===== src/rtl/add_share_arbiter.sv =====
// ---------------------------------------------------------------------------
// add_share_arbiter
//
// Purpose:
//   Lets NREQ independent operand producers take turns on one W-bit adder.
//   A round-robin arbiter picks one requester and captures its operands.
//   The add then runs over a fixed LAT-cycle execute window. The sum, carry
//   and owning requester ID come back on a valid/ready result port. Only one
//   operation is ever in flight. Every output comes straight from a flop.
//
// Ports:
//   clk        rising-edge clock
//   rst        asynchronous, active-high reset
//   req        per-requester request level (bit i = requester i)
//   a_in/b_in  packed operands, requester i uses bits [i*W +: W]
//   gnt        one-hot, one-cycle pulse: that requester's operands were taken
//   busy       high while an operation is executing or its result is pending
//   res_valid  result available
//   res_ready  consumer accepts the result
//   res_data   (A+B) mod 2^W
//   res_carry  carry out of bit W-1
//   res_id     index of the requester that owns the result
// ---------------------------------------------------------------------------
module add_share_arbiter #(
   parameter int W    = 16,
   parameter int NREQ = 4,
   parameter int IDW  = 2,
   parameter int LAT  = 2
) (
   input  logic              clk,
   input  logic              rst,
   input  logic [NREQ-1:0]   req,
   input  logic [NREQ*W-1:0] a_in,
   input  logic [NREQ*W-1:0] b_in,
   output logic [NREQ-1:0]   gnt,
   output logic              busy,
   output logic              res_valid,
   input  logic              res_ready,
   output logic [W-1:0]      res_data,
   output logic              res_carry,
   output logic [IDW-1:0]    res_id
);

   // The execute counter only has to hold LAT-1.
   localparam int CW = (LAT > 1) ? $clog2(LAT) : 1;

   typedef enum logic [1:0] {
      IDLE = 2'd0,
      EXEC = 2'd1,
      RESP = 2'd2
   } state_t;

   state_t          state, state_nxt;
   logic [IDW-1:0]  ptr, ptr_nxt;
   logic [CW-1:0]   cnt, cnt_nxt;
   logic [W-1:0]    op_a, op_a_nxt;
   logic [W-1:0]    op_b, op_b_nxt;
   logic [IDW-1:0]  op_id, op_id_nxt;
   logic [NREQ-1:0] gnt_nxt;
   logic            busy_nxt;
   logic            res_valid_nxt;
   logic [W-1:0]    res_data_nxt;
   logic            res_carry_nxt;
   logic [IDW-1:0]  res_id_nxt;

   logic            win_found;
   logic [IDW-1:0]  win_id;
   logic            grant;
   logic [W:0]      sum;
   logic [W-1:0]    a_arr [NREQ];
   logic [W-1:0]    b_arr [NREQ];

   // Unpack the flat operand buses into per-requester arrays.
   // The winner's operands can then be picked with a plain index.
   for (genvar g = 0; g < NREQ; g++) begin : g_unpack
      assign a_arr[g] = a_in[g*W +: W];
      assign b_arr[g] = b_in[g*W +: W];
   end

   // The shared adder is one bit wider than the operands.
   // Its top bit is the carry out. It only ever sees the latched operands,
   // so changes on a_in/b_in during execution cannot reach the result.
   assign sum = {1'b0, op_a} + {1'b0, op_b};

   // Round-robin search starting at ptr and wrapping modulo NREQ.
   // The first requester found in that order wins.
   always_comb begin
      int idx;
      logic [IDW-1:0] idx_l;
      idx       = 0;
      idx_l     = '0;
      win_found = 1'b0;
      win_id    = '0;
      for (int i = 0; i < NREQ; i++) begin
         idx = int'(ptr) + i;
         if (idx >= NREQ) begin
            idx = idx - NREQ;
         end
         idx_l = IDW'(idx);
         if (!win_found && req[idx_l]) begin
            win_found = 1'b1;
            win_id    = idx_l;
         end
      end
   end

   // Next-state and next-output logic.
   // Arbitration happens in IDLE, and again in RESP on the edge where the
   // consumer takes the result. That second case gives a back-to-back grant
   // without passing through IDLE. The pointer only advances on a grant.
   always_comb begin
      state_nxt     = state;
      ptr_nxt       = ptr;
      cnt_nxt       = cnt;
      op_a_nxt      = op_a;
      op_b_nxt      = op_b;
      op_id_nxt     = op_id;
      gnt_nxt       = '0;
      busy_nxt      = busy;
      res_valid_nxt = res_valid;
      res_data_nxt  = res_data;
      res_carry_nxt = res_carry;
      res_id_nxt    = res_id;
      grant         = 1'b0;

      case (state)
         IDLE: begin
            if (win_found) begin
               grant = 1'b1;
            end
         end
         EXEC: begin
            if (cnt == '0) begin
               res_data_nxt  = sum[W-1:0];
               res_carry_nxt = sum[W];
               res_id_nxt    = op_id;
               res_valid_nxt = 1'b1;
               state_nxt     = RESP;
            end else begin
               cnt_nxt = cnt - 1'b1;
            end
         end
         RESP: begin
            if (res_ready) begin
               res_valid_nxt = 1'b0;
               if (win_found) begin
                  grant = 1'b1;
               end else begin
                  busy_nxt  = 1'b0;
                  state_nxt = IDLE;
               end
            end
         end
         default: begin
            state_nxt = IDLE;
         end
      endcase

      if (grant) begin
         op_a_nxt         = a_arr[win_id];
         op_b_nxt         = b_arr[win_id];
         op_id_nxt        = win_id;
         gnt_nxt[win_id]  = 1'b1;
         busy_nxt         = 1'b1;
         state_nxt        = EXEC;
         cnt_nxt          = CW'(LAT - 1);
         if (int'(win_id) == NREQ - 1) begin
            ptr_nxt = '0;
         end else begin
            ptr_nxt = win_id + 1'b1;
         end
      end
   end

   // State and output registers.
   // Reset throws away any operation in flight, so no result is ever
   // produced for it. It also hands top priority back to requester 0.
   always_ff @(posedge clk or posedge rst) begin
      if (rst) begin
         state     <= IDLE;
         ptr       <= '0;
         cnt       <= '0;
         op_a      <= '0;
         op_b      <= '0;
         op_id     <= '0;
         gnt       <= '0;
         busy      <= 1'b0;
         res_valid <= 1'b0;
         res_data  <= '0;
         res_carry <= 1'b0;
         res_id    <= '0;
      end else begin
         state     <= state_nxt;
         ptr       <= ptr_nxt;
         cnt       <= cnt_nxt;
         op_a      <= op_a_nxt;
         op_b      <= op_b_nxt;
         op_id     <= op_id_nxt;
         gnt       <= gnt_nxt;
         busy      <= busy_nxt;
         res_valid <= res_valid_nxt;
         res_data  <= res_data_nxt;
         res_carry <= res_carry_nxt;
         res_id    <= res_id_nxt;
      end
   end

endmodule


===== config.mk =====
export PLATFORM = ihp-sg13g2
export DESIGN_NAME = add_share_arbiter
export DESIGN_NICKNAME = d
export VERILOG_FILES = /design/src/rtl/add_share_arbiter.sv
export SDC_FILE = /design/constraint.sdc
export NUM_CORES = 1
export LEC_CHECK = 0
export ABC_CLOCK_PERIOD_IN_PS = 4200
export BUFFER_PORTS_ARGS = -buffer_cell sg13g2_buf_4
export CORE_MARGIN = 24
export CORE_UTILIZATION = 45
export CTS_BUF_LIST = sg13g2_buf_2 sg13g2_buf_4 sg13g2_buf_8
export DETAILED_ROUTE_END_ITERATION = 6
export GPL_ROUTABILITY_DRIVEN = 0
export HOLD_SLACK_MARGIN = 0.12
export PLACE_DENSITY_LB_ADDON = 0.15
export SYNTH_ARGS = -nofsm -noshare
export SYNTH_HDL_FRONTEND = slang
export SYNTH_SLANG_ARGS = --single-unit

===== constraint.sdc =====
create_clock -name clk -period 4.2 [get_ports clk]
set_input_delay 0.42 -clock clk [delete_from_list [all_inputs] [get_ports clk]]
set_output_delay 0.42 -clock clk [all_outputs]
set_load 0.02 [all_outputs]

===== ihp-sg13g2_excerpts/config.mk =====
# From ihp-sg13g2/config.mk (excerpt)
# A value set with ?= is a default, which the design's own settings replace.
export DONT_USE_CELLS += \
sg13g2_lgcp_1 \
sg13g2_sighold \
sg13g2_slgcp_1 \
sg13g2_dfrbp_2
export CORE_MARGIN ?= 17.5
export PLACE_DENSITY ?= 0.65
export MIN_ROUTING_LAYER    ?= Metal2
export MAX_ROUTING_LAYER    ?= Metal5

===== ihp-sg13g2_excerpts/tech.lef =====
# From ihp-sg13g2/lef/sg13g2_tech.lef (excerpt)
LAYER Metal2
  TYPE ROUTING ;
  DIRECTION VERTICAL ;
  PITCH 0.48 ;
  WIDTH 0.20 ;
END Metal2
LAYER Metal3
  TYPE ROUTING ;
  DIRECTION HORIZONTAL ;
  PITCH 0.42 ;
  WIDTH 0.20 ;
END Metal3
LAYER Metal4
  TYPE ROUTING ;
  DIRECTION VERTICAL ;
  PITCH 0.48 ;
  WIDTH 0.20 ;
END Metal4
LAYER Metal5
  TYPE ROUTING ;
  DIRECTION HORIZONTAL ;
  PITCH 0.42 ;
  WIDTH 0.20 ;
END Metal5
# From ihp-sg13g2/lef/sg13g2_stdcell.lef (excerpt)
SITE CoreSite
  CLASS CORE ;
  SIZE 0.48 BY 3.78 ;
END CoreSite

===== ihp-sg13g2_excerpts/setRC.tcl =====
# From ihp-sg13g2/setRC.tcl (excerpt)
# kohm/um and pF/um, for estimates until the routed wires are extracted.
set_layer_rc -layer Metal2 -resistance 2.53519E-03 -capacitance 1.69121E-04
set_layer_rc -layer Metal3 -resistance 1.54329E-03 -capacitance 1.82832E-04
set_layer_rc -layer Metal4 -resistance 6.31424E-04 -capacitance 1.66454E-04
set_layer_rc -layer Metal5 -resistance 6.84051E-04 -capacitance 8.57431E-05
set_wire_rc -signal -resistance 2.07259E-03 -capacitance 1.73072E-04
set_wire_rc -clock -resistance 2.48603E-03 -capacitance 1.44812E-04

===== ihp-sg13g2_excerpts/cells.lib =====
/* Parts of the Liberty data used for synthesis and timing (excerpt, values as in the source).
   Cells: for some kinds of gate, the type with the most instances after synthesis of run 1. It also
   covers part of the worst setup path after synthesis of run 1. Some of that path's arcs have their
   delay table, with only the index points near the path's slews and loads. Where several tables fit
   an arc's edges, the slowest sets its delay; tables that set no delay on this path are left out.
   The other tables are samples, cut to their first index points. Everything else is left out. */
/* ihp-sg13g2/lib/sg13g2_stdcell_typ_1p20V_25C.lib */
library (sg13g2_stdcell_typ_1p20V_25C) {
  delay_model : table_lookup;
  capacitive_load_unit (1,pf);
  leakage_power_unit : "1pW";
  time_unit : "1ns";
  voltage_unit : "1V";
  input_threshold_pct_fall : 50;
  input_threshold_pct_rise : 50;
  nom_temperature : 25;
  nom_voltage : 1.2;
  output_threshold_pct_fall : 50;
  output_threshold_pct_rise : 50;
  slew_lower_threshold_pct_fall : 20;
  slew_lower_threshold_pct_rise : 20;
  slew_upper_threshold_pct_fall : 80;
  slew_upper_threshold_pct_rise : 80;
  operating_conditions (sg13g2_stdcell_typ_1p20V_25C) {
    process : 1;
    temperature : 25;
    voltage : 1.2;
  }
  power_lut_template (POWER_7x7ds1) {
    variable_1 : input_transition_time;
    variable_2 : total_output_net_capacitance;
  }
  lu_table_template (TIMING_DELAY_7x7ds1) {
    variable_1 : input_net_transition;
    variable_2 : total_output_net_capacitance;
  }
  power_lut_template (passive_POWER_7x1ds1) {
    variable_1 : input_transition_time;
  }
  cell (sg13g2_a21oi_1) {
    area : 9.072;
    pin (Y) {
      direction : "output";
      function : "!((A1*A2)+B1)";
      max_capacitance : 0.3;
      timing () {
        related_pin : "A2";
        timing_sense : negative_unate;
        timing_type : combinational;
        cell_fall (TIMING_DELAY_7x7ds1) {
          index_1 ("0.0186, 0.0966");
          index_2 ("0.001, 0.0234");
          values ( \
            "0.0437264, 0.138243", \
            "0.0725252, 0.175583" \
          );
        }
      }
    }
    pin (A1) {
      direction : "input";
      capacitance : 0.00301392;
      rise_capacitance : 0.00298592;
      fall_capacitance : 0.00304192;
    }
    pin (A2) {
      direction : "input";
      capacitance : 0.00304949;
      rise_capacitance : 0.00309582;
      fall_capacitance : 0.00300316;
    }
    pin (B1) {
      direction : "input";
      capacitance : 0.00287829;
      rise_capacitance : 0.0029488;
      fall_capacitance : 0.00280779;
    }
  }
  cell (sg13g2_buf_2) {
    area : 9.072;
    pin (X) {
      direction : "output";
      function : "A";
      max_capacitance : 0.6;
      timing () {
        related_pin : "A";
        timing_sense : positive_unate;
        timing_type : combinational;
        cell_rise (TIMING_DELAY_7x7ds1) {
          index_1 ("0.0186, 0.0966");
          index_2 ("0.0468, 0.078, 0.1296, 0.216");
          values ( \
            "0.126202, 0.169967, 0.241918, 0.362315", \
            "0.164723, 0.20844, 0.280341, 0.400506" \
          );
        }
      }
    }
    pin (A) {
      direction : "input";
      capacitance : 0.00261926;
      rise_capacitance : 0.002663;
      fall_capacitance : 0.00257552;
    }
  }
  cell (sg13g2_buf_4) {
    area : 14.5152;
    pin (X) {
      direction : "output";
      function : "A";
      max_capacitance : 1.2;
      timing () {
        related_pin : "A";
        timing_sense : positive_unate;
        timing_type : combinational;
        cell_rise (TIMING_DELAY_7x7ds1) {
          index_1 ("0.174, 0.3294, 0.6408");
          index_2 ("0.0936, 0.156, 0.2592");
          values ( \
            "0.221334, 0.264958, 0.336668", \
            "0.270647, 0.313167, 0.384914", \
            "0.343617, 0.387176, 0.458528" \
          );
        }
      }
    }
    pin (A) {
      direction : "input";
      capacitance : 0.00370215;
      rise_capacitance : 0.0038592;
      fall_capacitance : 0.00354511;
    }
  }
  cell (sg13g2_dfrbpq_1) {
    area : 48.9888;
    cell_leakage_power : 510.516;
    pin (Q) {
      direction : "output";
      function : "IQ";
      max_capacitance : 0.3;
    }
    pin (CLK) {
      direction : "input";
      capacitance : 0.00276968;
      rise_capacitance : 0.00296935;
      fall_capacitance : 0.00253673;
      internal_power () {
        rise_power (passive_POWER_7x1ds1) {
          index_1 ("0.0186, 0.0966");
          values ( \
            "0.0110468, 0.0106605" \
          );
        }
      }
    }
    pin (D) {
      direction : "input";
      capacitance : 0.00141962;
      rise_capacitance : 0.00140953;
      fall_capacitance : 0.00142972;
    }
    pin (RESET_B) {
      direction : "input";
      capacitance : 0.00508666;
      rise_capacitance : 0.00509659;
      fall_capacitance : 0.00507838;
    }
    ff (IQ,IQN) {
      clear : "RESET_B'";
      clocked_on : "CLK";
      next_state : "D";
    }
  }
  cell (sg13g2_mux4_1) {
    area : 38.1024;
    pin (X) {
      direction : "output";
      function : "(A0*(!S0*!S1))+(A1*(S0*!S1))+(A2*(!S0*S1))+(A3*(S0*S1))";
      max_capacitance : 0.3;
      timing () {
        related_pin : "S0";
        timing_sense : negative_unate;
        timing_type : combinational;
        when : "(A2 * !A3 * S1)";
        cell_fall (TIMING_DELAY_7x7ds1) {
          index_1 ("0.0966, 0.174");
          index_2 ("0.001, 0.0234, 0.039");
          values ( \
            "0.234428, 0.315231, 0.355565", \
            "0.259685, 0.3404, 0.380296" \
          );
        }
      }
    }
    pin (A0) {
      direction : "input";
      capacitance : 0.0027824;
      rise_capacitance : 0.00282588;
      fall_capacitance : 0.00273892;
    }
    pin (A1) {
      direction : "input";
      capacitance : 0.00275974;
      rise_capacitance : 0.00280055;
      fall_capacitance : 0.00271894;
    }
    pin (A2) {
      direction : "input";
      capacitance : 0.00278105;
      rise_capacitance : 0.0028228;
      fall_capacitance : 0.0027393;
    }
    pin (A3) {
      direction : "input";
      capacitance : 0.00284281;
      rise_capacitance : 0.00288339;
      fall_capacitance : 0.00280222;
    }
    pin (S0) {
      direction : "input";
      capacitance : 0.00824878;
      rise_capacitance : 0.00983066;
      fall_capacitance : 0.0066669;
    }
    pin (S1) {
      direction : "input";
      capacitance : 0.00501805;
      rise_capacitance : 0.0050733;
      fall_capacitance : 0.0049628;
    }
  }
  cell (sg13g2_nand2_1) {
    area : 7.2576;
    cell_leakage_power : 81.2456;
    pin (Y) {
      direction : "output";
      function : "!(A*B)";
      max_capacitance : 0.3;
      timing () {
        related_pin : "B";
        timing_sense : negative_unate;
        timing_type : combinational;
        cell_fall (TIMING_DELAY_7x7ds1) {
          index_1 ("0.0186, 0.0966");
          index_2 ("0.001, 0.0234");
          values ( \
            "0.0350609, 0.128175", \
            "0.0596944, 0.16506" \
          );
        }
      }
    }
    pin (A) {
      direction : "input";
      capacitance : 0.00288593;
      rise_capacitance : 0.00292764;
      fall_capacitance : 0.00284422;
    }
    pin (B) {
      direction : "input";
      capacitance : 0.00297812;
      rise_capacitance : 0.00309603;
      fall_capacitance : 0.0028602;
    }
  }
  cell (sg13g2_o21ai_1) {
    area : 9.072;
    cell_leakage_power : 126.64;
    pin (Y) {
      direction : "output";
      function : "!((A1+A2)*B1)";
      max_capacitance : 0.3;
      timing () {
        related_pin : "A2";
        timing_sense : negative_unate;
        timing_type : combinational;
        cell_rise (TIMING_DELAY_7x7ds1) {
          index_1 ("0.0186, 0.0966");
          index_2 ("0.001, 0.0234, 0.039");
          values ( \
            "0.0584838, 0.216364, 0.323736", \
            "0.0878974, 0.251992, 0.359716" \
          );
        }
      }
      internal_power () {
        related_pin : "B1";
        rise_power (POWER_7x7ds1) {
          index_1 ("0.0186, 0.0966, 0.174");
          index_2 ("0.001, 0.0234");
          values ( \
            "0.00172614, 0.00224959", \
            "0.00156982, 0.00200902", \
            "0.00172095, 0.00186158" \
          );
        }
      }
    }
    pin (A1) {
      direction : "input";
      capacitance : 0.00337155;
      rise_capacitance : 0.00346418;
      fall_capacitance : 0.00327892;
    }
    pin (A2) {
      direction : "input";
      capacitance : 0.0033406;
      rise_capacitance : 0.00352754;
      fall_capacitance : 0.00315366;
    }
    pin (B1) {
      direction : "input";
      capacitance : 0.00320963;
      rise_capacitance : 0.00329962;
      fall_capacitance : 0.00311964;
    }
  }
}

=== The excerpt's cells in the synthesized netlist of run 1 ===
{| class="wikitable"
|+ Cells by type
! cell !! number !! area (µm²)
|-
| dfrbpq_1 || 64 || 3135.3
|-
| nand2_1 || 44 || 319.3
|-
| o21ai_1 || 36 || 326.6
|-
| mux4_1 || 32 || 1219.3
|-
| a21oi_1 || 11 || 99.8
|-
| buf_4 || 6 || 87.1
|-
| buf_2 || 4 || 36.3
|-
| other types (26) || 160 || 2059.1
|-
| all cells || 357 || 7282.8
|}

=== Worst setup path after synthesis of run 1, arc by arc ===
No wires, ideal clock.

* Path kind: input to register
* Input arrival: 0.4200 ns

{| class="wikitable"
|+ Arcs
! cell !! timing arc !! transitions !! input transition (ns) !! output load (pF) !! cell delay (ns)
|-
| a21oi_1 || A2 -> Y || rise -> fall || 0.0000 || 0.0032 || 0.0458
|-
| o21ai_1 || A2 -> Y || fall -> rise || 0.0482 || 0.0031 || 0.0846
|-
| nand2_1 || B -> Y || rise -> fall || 0.0715 || 0.0031 || 0.0614
|-
| o21ai_1 || B1 -> Y || fall -> rise || 0.0360 || 0.0023 || 0.0363
|-
| buf_1 || A -> X || rise -> rise || 0.0635 || 0.0050 || 0.0805
|-
| buf_2 || A -> X || rise -> rise || 0.0322 || 0.0864 || 0.1883
|-
| buf_4 || A -> X || rise -> rise || 0.1840 || 0.0983 || 0.2278
|-
| mux4_1 || S0 -> X || rise -> fall || 0.1138 || 0.0028 || 0.2467
|-
| mux2_2 || A1 -> X || fall -> fall || 0.0385 || 0.0014 || 0.1264
|}

* Arrival: 1.5177 ns
* Required time: 4.0770 ns
* Path slack: 2.5593 ns

==> results.json, run 1 <==
{
  "outcome": "complete, but fails checks",
  "violations": "fanout limit",
  "slew_headroom": 0.7605,
  "place_hpwl_um": 13810,
  "cts_buffer_depth": 2,
  "nets": 674,
  "io_pins": 160,
  "critical_path.top_delay_family": "buffers and inverters",
  "final_util": 0.6178,
  "grt_first_pass_wirelength_um": 24650,
  "ant_nets": 0,
  "postCtsResizedCells": 0,
  "drc": 0,
  "num_vias": 3080,
  "die_h_um": 175.2,
  "grt_start_max_net_pins": 17,
  "cts_sinks": 64,
  "clkTransAtPathRegs_ns": 0.03,
  "rows": 33,
  "synth_area_per_cell_um2": 20.40,
  "worst_setup_path_start_kind": "register",
  "hold_class": "reg -> reg",
  "ys_seq_elements": 64,
  "top_usage_layer": "Metal2",
  "io_buffers": 159,
  "setup_tns_ns": 0,
  "ir_drop_uv": 5790,
  "antennaDiodeCount": 0,
  "root_buffer": "buf_4",
  "grt_antenna_before_repair": 0,
  "yosysSeqAreaShare": 0.4305,
  "final_common_cell": "buf_4",
  "drive_gt1_frac": 0.3371,
  "via_per_inst": 5.736,
  "grt_pass1_vias": 3468,
  "cts_inserted_buffers": 17,
  "cts_setup_buffers": 0,
  "drv_slew": 0,
  "route.metal4.wl_um": 108,
  "synthDistinctLibCells": 33,
  "grtUsagemetal4": 0,
  "crit_type": "reg -> reg",
  "path_max_fanout": 8,
  "power_density_nw_per_um2": 341.5,
  "wl_per_cell_um": 30.05,
  "grt_overflow": 0,
  "period_minus_slack_ns": 1.889,
  "grt_usage": 0.07264,
  "drt_iter0_drc": 143,
  "firstDrtPassIters": 4,
  "clk_latency_ns": 0.33,
  "metal2Wirelength_um": 8640,
  "htreeDepth": 4,
  "report.final.setup_viol": 0,
  "syn2layout_area_growth_pct": 34.60,
  "initial_core_util": 0.4590,
  "max_cap_viol_count": 0,
  "die_x_um": 175.2,
  "metal3_length_um": 7388,
  "drv_fanout": 1,
  "nWellTaps": 0,
  "fin_worst_skew_ns": 0.004235,
  "cpMaxStageDelayCell": "buf_1",
  "worst_pin_slew_ns": 0.6005,
  "synth_area_um2": 7283,
  "yosys_warnings": 1,
  "timing.fmax_mhz": 529.5,
  "hold_viol_final": 0,
  "critical_path_required_ns": 4.41,
  "slowest_delay_ns": 0.40,
  "cp_cell_sequence": "a21oi_1 > o21ai_1 > nand2_1 > o21ai_1 > buf_1 > buf_1 > mux4_1 > mux2_1",
  "syn_nets": 492,
  "synthCells": 357,
  "metal3_usage": 0.1185,
  "design.core.area_um2": 15870,
  "cts_tree": "built",
  "drt_wl_total_um": 16140,
  "post-route-period-util": 0.4496,
  "metal2_usage": 0.1785,
  "worstPathArrival_ns": 2.10,
  "cts_hold_buf": 0,
  "p_leak_nw": 466.3,
  "final_cell_mix": "160 x buf_4, 64 x dfrbpq_1, 44 x nand2_1, 36 x o21ai_1",
  "rsz0062_at_grt": "false",
  "end_kind": "register",
  "dieArea_um2": 30700,
  "critPathBufInv": 2
}
## worst paths after layout
kind	startpoint	end	slack, ns	cells past startpoint
min in group asynchronous	rst	gnt[3]	0.36	2
max in group asynchronous	rst	op_b[11]	3.19	5
setup / recovery	ptr[1]	op_a[8]	2.31	8
setup reg to reg	ptr[1]	op_a[8]	2.31	8
hold reg to reg	res_data[6]	res_data[6]	0.28	2
hold / removal	res_data[6]	res_data[6]	0.28	2
## per-layer routing
| metal | vias up | share of wire |
|---|---|---|
| Metal1 | 1726 | - |
| Metal2 | 1331 | 0.54 |
| Metal3 | 23 | 0.46 |
| Metal4 | 0 | 0.0067 |
| Metal5 | - | 0 |
## where the power goes
part | switching (W) | internal (W)
Clock | 0.000161 | 0.000286
Sequential | 0.000183 | 0.00124
Combinational | 0.000632 | 0.000843
## sequential cells by signal (all words and copies together) (netlist names)
| name | cells |
|---|---|
| res_id | 2 |
| res_carry | 1 |
| state | 2 |
| res_data | 16 |
| op_id | 2 |
| res_valid | 1 |
| gnt | 4 |
| op_a | 16 |
| cnt | 1 |
| ptr | 2 |
| op_b | 16 |
| busy | 1 |
## cell usage after synthesis
| library cell | number | share of area |
|---|---|---|
| dfrbpq_1 | 64 | 0.43 |
| buf_1 | 11 | 0.011 |
| nor2b_1 | 1 | 0.0012 |
| buf_8 | 5 | 0.016 |
| mux2_2 | 1 | 0.0027 |
| nand3b_1 | 1 | 0.0017 |
| or2_1 | 3 | 0.0037 |
| mux2_1 | 32 | 0.080 |
| buf_4 | 6 | 0.012 |
| or2_2 | 1 | 0.0015 |
| mux4_1 | 32 | 0.17 |
| nor4_1 | 1 | 0.0015 |
| nor3_1 | 2 | 0.0025 |
| nand2_1 | 44 | 0.044 |
| a21oi_1 | 11 | 0.014 |
| and4_1 | 1 | 0.0020 |
| buf_16 | 2 | 0.012 |
| and2_1 | 4 | 0.0050 |
| or3_1 | 3 | 0.0052 |
| xnor2_1 | 24 | 0.048 |
| and2_2 | 1 | 0.0015 |
| a21oi_2 | 1 | 0.0020 |
| o21ai_1 | 36 | 0.045 |
| nor3_2 | 1 | 0.0022 |
| nor2_1 | 27 | 0.027 |
| a21o_1 | 5 | 0.0087 |
| nand3_1 | 2 | 0.0025 |
| nand2b_1 | 4 | 0.0050 |
| buf_2 | 4 | 0.0050 |
| xor2_1 | 7 | 0.014 |
| inv_1 | 9 | 0.0067 |
| a221oi_1 | 5 | 0.010 |
| a22oi_1 | 6 | 0.0089 |
## layout make-up
class | instances | area (µm²)
fill | 774 | 6064
multi-input combinational | 256 | 3687
sequential | 64 | 3135
timing repair buffer | 191 | 2540
clock buffer | 17 | 391.9
inverter | 9 | 48.99
## stage by stage
step / setup slack, ns / total power [W] / instances / cell area (µm²) / hold WS (ns)
CTS: 2.297 / 0.003376 / 537 / 9803 / 0.2873
finish: 2.312 / 0.003348 / 537 / 9803 / 0.2825
floorplan: 2.451 / 0.002620 / 357 / 7283 / 0.2623
detailed placement: 2.059 / 0.002921 / 520 / 9411 / 0.2785
global placement: 2.053 / 0.002892 / 520 / 9411 / 0.2740
global route: 2.167 / 0.003571 / 537 / 9803 / 0.2994
## worst register-to-register path: cells and delay by family, from the launching register on
kind / cells / stage delay [ns]
AOI/OAI and AO/OA: 3 / 0.29
DFF: 1 / 0.23
buffers and inverters: 2 / 0.75
muxes: 2 / 0.43
and+or+nand+nor: 1 / 0.07
## logic make-up after synthesis
| family | after synthesis | synth area share |
|---|---|---|
| buffers and inverters | 37 | 0.06328 |
| XOR/XNOR | 31 | 0.06179 |
| AO/OA/AOI/OAI | 64 | 0.08816 |
| AND/OR/NAND/NOR | 96 | 0.1064 |
| multiplexers | 65 | 0.2499 |
| flip-flops | 64 | 0.4305 |
(Power assumes the default switching activity.)
==> run 2, diff against run 1 <==
ABC_CLOCK_PERIOD_IN_PS = 1900   (was 4200)
clock period = 1.9 ns   (was 4.2 ns; I/O delays follow)
==> run 2 against run 1 <==
  * The run still ends with fanout limit unresolved
  * Non-clock buffer count up 3
  * Register-to-register slack worse by 2.0 ns
  * Hold slack worse by 0.067 ns
  * Clock-buffer cell count unchanged
  * Die area unchanged
  * Combinational power up 130%
  * Routed wire length up 3.2%
  * Global-route usage up 0.25 points
  * Sequential share of layout area down 0.20 points
  * Critical path type unchanged
  * Critical endpoint is now op_a[1]
  * Largest cell class unchanged
  * Largest power group unchanged
  * Highest routed layer is now Metal5
==> results.json, run 2 (synthesis gave the netlist of run 1 again) <==
{
  "outcome": "complete, but fails checks",
  "violations": "fanout limit",
  "via_per_inst": 5.854,
  "timing.fmax_mhz": 620.7,
  "path_max_fanout": 7,
  "root_buffer": "buf_4",
  "drt_wl_total_um": 16660,
  "firstDrtPassIters": 4,
  "worst_pin_slew_ns": 0.4890,
  "pre_cts_ws_ns": 0.2315,
  "hold_class": "in -> reg",
  "grt_overflow": 0,
  "metal3_length_um": 7610,
  "critical_path_required_ns": 2.10,
  "drc": 0,
  "post-route-period-util": 0.8480,
  "hold_viol_final": 0,
  "slew_headroom": 0.8050,
  "wl_per_cell_um": 30.85,
  "crit_type": "reg -> reg",
  "clkTransAtPathRegs_ns": 0.03,
  "dieArea_um2": 30700,
  "p_total_w": 0.007477,
  "end_kind": "register",
  "cts_buffer_depth": 2,
  "io_buffers": 159,
  "antennaDiodeCount": 0,
  "grt_first_pass_wirelength_um": 25330,
  "num_vias": 3161,
  "postCtsResizedCells": 0,
  "ir_drop_uv": 8942,
  "p_leak_nw": 463.7,
  "initial_core_util": 0.4590,
  "setup_tns_ns": 0,
  "rsz0062_at_grt": "false",
  "power_density_nw_per_um2": 757.9,
  "reg.largest.list": "op_a: 16 flops, op_b: 16 flops, res_data: 16 flops",
  "htreeDepth": 4,
  "clk_latency_ns": 0.33,
  "drt_iter0_drc": 145,
  "max_cap_viol_count": 0,
  "place_hpwl_um": 14200,
  "final_common_cell": "buf_4",
  "grt_usage": 0.07517,
  "io_pins": 160,
  "ant_nets": 0,
  "report.final.setup_viol": 0,
  "design.core.area_um2": 15870,
  "die_h_um": 175.2,
  "metal2Wirelength_um": 8666,
  "cts_tree": "built",
  "rows": 33,
  "worstPathArrival_ns": 1.81,
  "worst_setup_path_start_kind": "register",
  "nets": 677,
  "final_util": 0.6217,
  "grt_pass1_vias": 3477,
  "final.setup.worst_slack_ns": 0.2888,
  "route.metal4.wl_um": 362,
  "grt_antenna_before_repair": 0,
  "syn2layout_area_growth_pct": 35.45,
  "period_minus_slack_ns": 1.611,
  "drv_fanout": 1,
  "grt_start_max_net_pins": 17,
  "die_x_um": 175.2,
  "fill_cells": 786,
  "nWellTaps": 0,
  "fin_worst_skew_ns": 0.004301,
  "final_cell_mix": "160 x buf_4, 64 x dfrbpq_1, 44 x nand2_1, 36 x o21ai_1",
  "cts_sinks": 64,
  "cts_inserted_buffers": 17,
  "drive_gt1_frac": 0.3519,
  "drv_slew": 0
}
run 2: final cells by class:
| class | count | area, µm² | area share |
|---|---|---|---|
| clock buffer | 17 | 391.9 | 0.03973 |
| sequential | 64 | 3135 | 0.3178 |
| multi-input combinational | 256 | 3687 | 0.3737 |
| inverter | 9 | 48.99 | 0.004966 |
| timing repair buffer | 194 | 2602 | 0.2637 |
run 2: final timing paths:
kind	startpoint	to	slack, ns	depth (start not counted)
worst min register to register	res_data[10]	res_data[10]	0.29	2
worst max-delay path	ptr[0]	op_a[1]	0.29	6
worst min-delay path	a_in[29]	op_a[13]	0.22	3
min in group asynchronous	rst	op_a[4]	0.24	2
worst max register to register	ptr[0]	op_a[1]	0.29	6
max in group asynchronous	rst	res_data[7]	1.17	4
run 2: where the power goes:
group / total (W) / switching, W / internal, W
combinational: 0.00334 / 0.00145 / 0.00189
clock: 0.000989 / 0.000357 / 0.000632
sequential: 0.00315 / 0.000401 / 0.00275
run 2: stage by stage:
step	std cells	hold slack (ns)	area (µm²)
floorplan	357	0.2623	7283
global placement	522	0.2732	9457
detailed placement	522	0.2792	9457
CTS	540	0.1963	9865
global route	540	0.1857	9865
finish	540	0.2157	9865
run 2: what timing repair did:
action | CTS | global route
hold endpoints to repair | 3 | 0
hold buffers | 1 | 0
setup buffers | 0 | 0
run 2: critical path: stages, from the launching register on:
cell	delay [ns]
dfrbpq_1	0.17
inv_1	0.08
a21oi_1	0.10
o21ai_1	0.41
buf_2	0.30
mux4_1	0.30
mux2_1	0.14
run 2: layer usage:
metal / track usage / part of all wire / vias to the layer above
Metal1: - / - / 1734
Metal2: 0.1854 / 0.52 / 1364
Metal3: 0.1211 / 0.46 / 61
Metal4: 0.001317 / 0.022 / 2
Metal5: 0 / 0.0011 / -
==> run 3, diff against run 2 <==
ABC_CLOCK_PERIOD_IN_PS = 1590   (was 1900)
clock period = 1.59 ns   (was 1.9 ns; I/O delays follow)
==> run 3 against run 2 <==
  * The run still ends with fanout limit unresolved
  * Clock-buffer cell count did not move
  * Largest cell class unchanged
  * Register-to-register slack got worse by 0.26 ns
  * Design area rose by 2.0%
  * Flip-flop and latch count did not move
  * First-iteration DRC count rose by 0.69%
  * Largest power group unchanged
==> results.json, run 3 (synthesis gave the netlist of run 1 again) <==
{
  "crit_type": "reg -> reg",
  "htreeDepth": 4,
  "grt_antenna_before_repair": 0,
  "dieArea_um2": 30700,
  "cts_tree": "built",
  "holdWs_ns": 0.1791,
  "via_per_inst": 5.841,
  "nWellTaps": 0,
  "r2r_slack_ns": 0.03,
  "syn2layout_area_growth_pct": 38.17,
  "worst_pin_slew_ns": 0.3125,
  "final_common_cell": "buf_4",
  "power_density_nw_per_um2": 907.0,
  "grt_start_max_net_pins": 17,
  "antennaDiodeCount": 0,
  "post-route-period-util": 0.9813,
  "timing.fmax_mhz": 640.9,
  "drt_wl_total_um": 16770,
  "ant_nets": 0,
  "rows": 33,
  "io_buffers": 159,
  "design.core.area_um2": 15870,
  "max_cap_viol_count": 0,
  "initial_core_util": 0.4590,
  "min_to": "op_b[15]",
  "worstPathArrival_ns": 1.76,
  "firstDrtPassIters": 4,
  "ff2ff_path_depth": 9,
  "end_kind": "register",
  "grt_overflow": 0,
  "p_leak_nw": 453.6,
  "r2r_end": "res_data[15]",
  "hold_viol_final": 0,
  "cts_inserted_buffers": 17,
  "root_buffer": "buf_4",
  "die_x_um": 175.2,
  "ir_drop_uv": 11870,
  "report.final.setup_viol": 0,
  "route.metal4.wl_um": 375,
  "min_from": "b_in[63]",
  "final.setup.worst_slack_ns": 0.02974,
  "drc": 0,
  "drv_fanout": 1,
  "clkTransAtPathRegs_ns": 0.03,
  "hold_class": "in -> reg",
  "grt_usage": 0.07440,
  "worstReg2RegStart": "op_b[4]",
  "final_cell_mix": "166 x buf_4, 56 x dfrbpq_1, 43 x nand2_1, 37 x buf_1, 36 x o21ai_1",
  "metal2Wirelength_um": 8814,
  "place_hpwl_um": 14020,
  "wl_per_cell_um": 30.04,
  "path_max_fanout": 8,
  "placed_cells": 532,
  "worst_setup_path_start_kind": "register",
  "drt_iter0_drc": 146,
  "die_h_um": 175.2,
  "cts_sinks": 64,
  "slew_headroom": 0.8754,
  "rsz0062_at_grt": "true",
  "fin_worst_skew_ns": 0.006006,
  "reg.largest.list": "op_a: 16 flops, op_b: 16 flops, res_data: 16 flops",
  "outcome": "complete, but fails checks",
  "metal3_length_um": 7575,
  "period_minus_slack_ns": 1.560,
  "drv_slew": 0,
  "num_vias": 3259,
  "fin_cells": 558,
  "drive_gt1_frac": 0.3692,
  "nets": 695,
  "critical_path_required_ns": 1.79,
  "pre_cts_ws_ns": -0.03224,
  "clk_latency_ns": 0.33,
  "io_pins": 160,
  "cts_buffer_depth": 2,
  "violations": "fanout limit",
  "grt_first_pass_wirelength_um": 25460,
  "grt_pass1_vias": 3511,
  "whs_path_depth": 4
}
run 3: cell count changes in the layout (fill, tap and decap cells not counted), sizes merged:
cell	delta
buf	+18
run 3: critical path: stages (launching register included):
cell	delay [ns]
dfrbpq_2	0.22
a221oi_1	0.21
a221oi_1	0.13
buf_2	0.11
o21ai_1	0.17
a221oi_1	0.15
nor3_2	0.15
o21ai_1	0.09
xnor2_1	0.10
o21ai_1	0.09
run 3: metal layers:
metal | part of all wire | GRT usage
Metal5 | 0 | 0
Metal4 | 0.022 | 0.0007317
Metal2 | 0.53 | 0.1845
Metal3 | 0.45 | 0.1195
run 3: what timing repair did:
action / in CTS / in global routing
gates resized for setup: 0 / 11
hold buffers: 1 / 0
setup endpoints to repair: 1 / 6
pin swaps: 5 / 9
endpoints found under the hold margin: 3 / 0
setup buffers: 2 / 6
run 3: area by class of cell:
class	instances	area (µm²)
fillers	761	5804
multi-input cells	256	3696
flip-flops and latches	64	3150
repair buffers	212	2776
clock buffers	17	391.9
inverters	9	48.99
run 3: metrics by stage:
stage	power (W)	TNS (ns)	area (µm²)	util
detailed placement	0.007837	-0.03224	9569	0.6031
global placement	0.007759	0	9562	0.6026
floorplan	0.006922	0	7283	-
global route	0.009689	-0.03820	10060	0.6342
CTS	0.009097	0	9994	0.6298
finish	0.009127	0	10060	0.6342
run 3: power breakdown:
part | switching, W | internal [W]
combinational | 0.00181 | 0.00237
clock | 0.000439 | 0.000756
sequential | 0.000458 | 0.00330
total | 0.00270 | 0.00642
run 3: worst max-delay path by stage:
stage / startpoint / to / slack (ns) / cells after the start
6_report: op_b[4] / res_data[15] / 0.03 / 9
3_3_place_gp: op_a[1] / res_data[15] / 0.05 / 9
4_1_cts: op_a[4] / res_data[15] / 0.0004 / 9
5_1_grt: op_b[3] / res_data[15] / -0.03 / 10
3_5_place_dp: op_a[1] / res_data[15] / -0.03 / 9
2_1_floorplan: rst / busy / 0.10 / 1
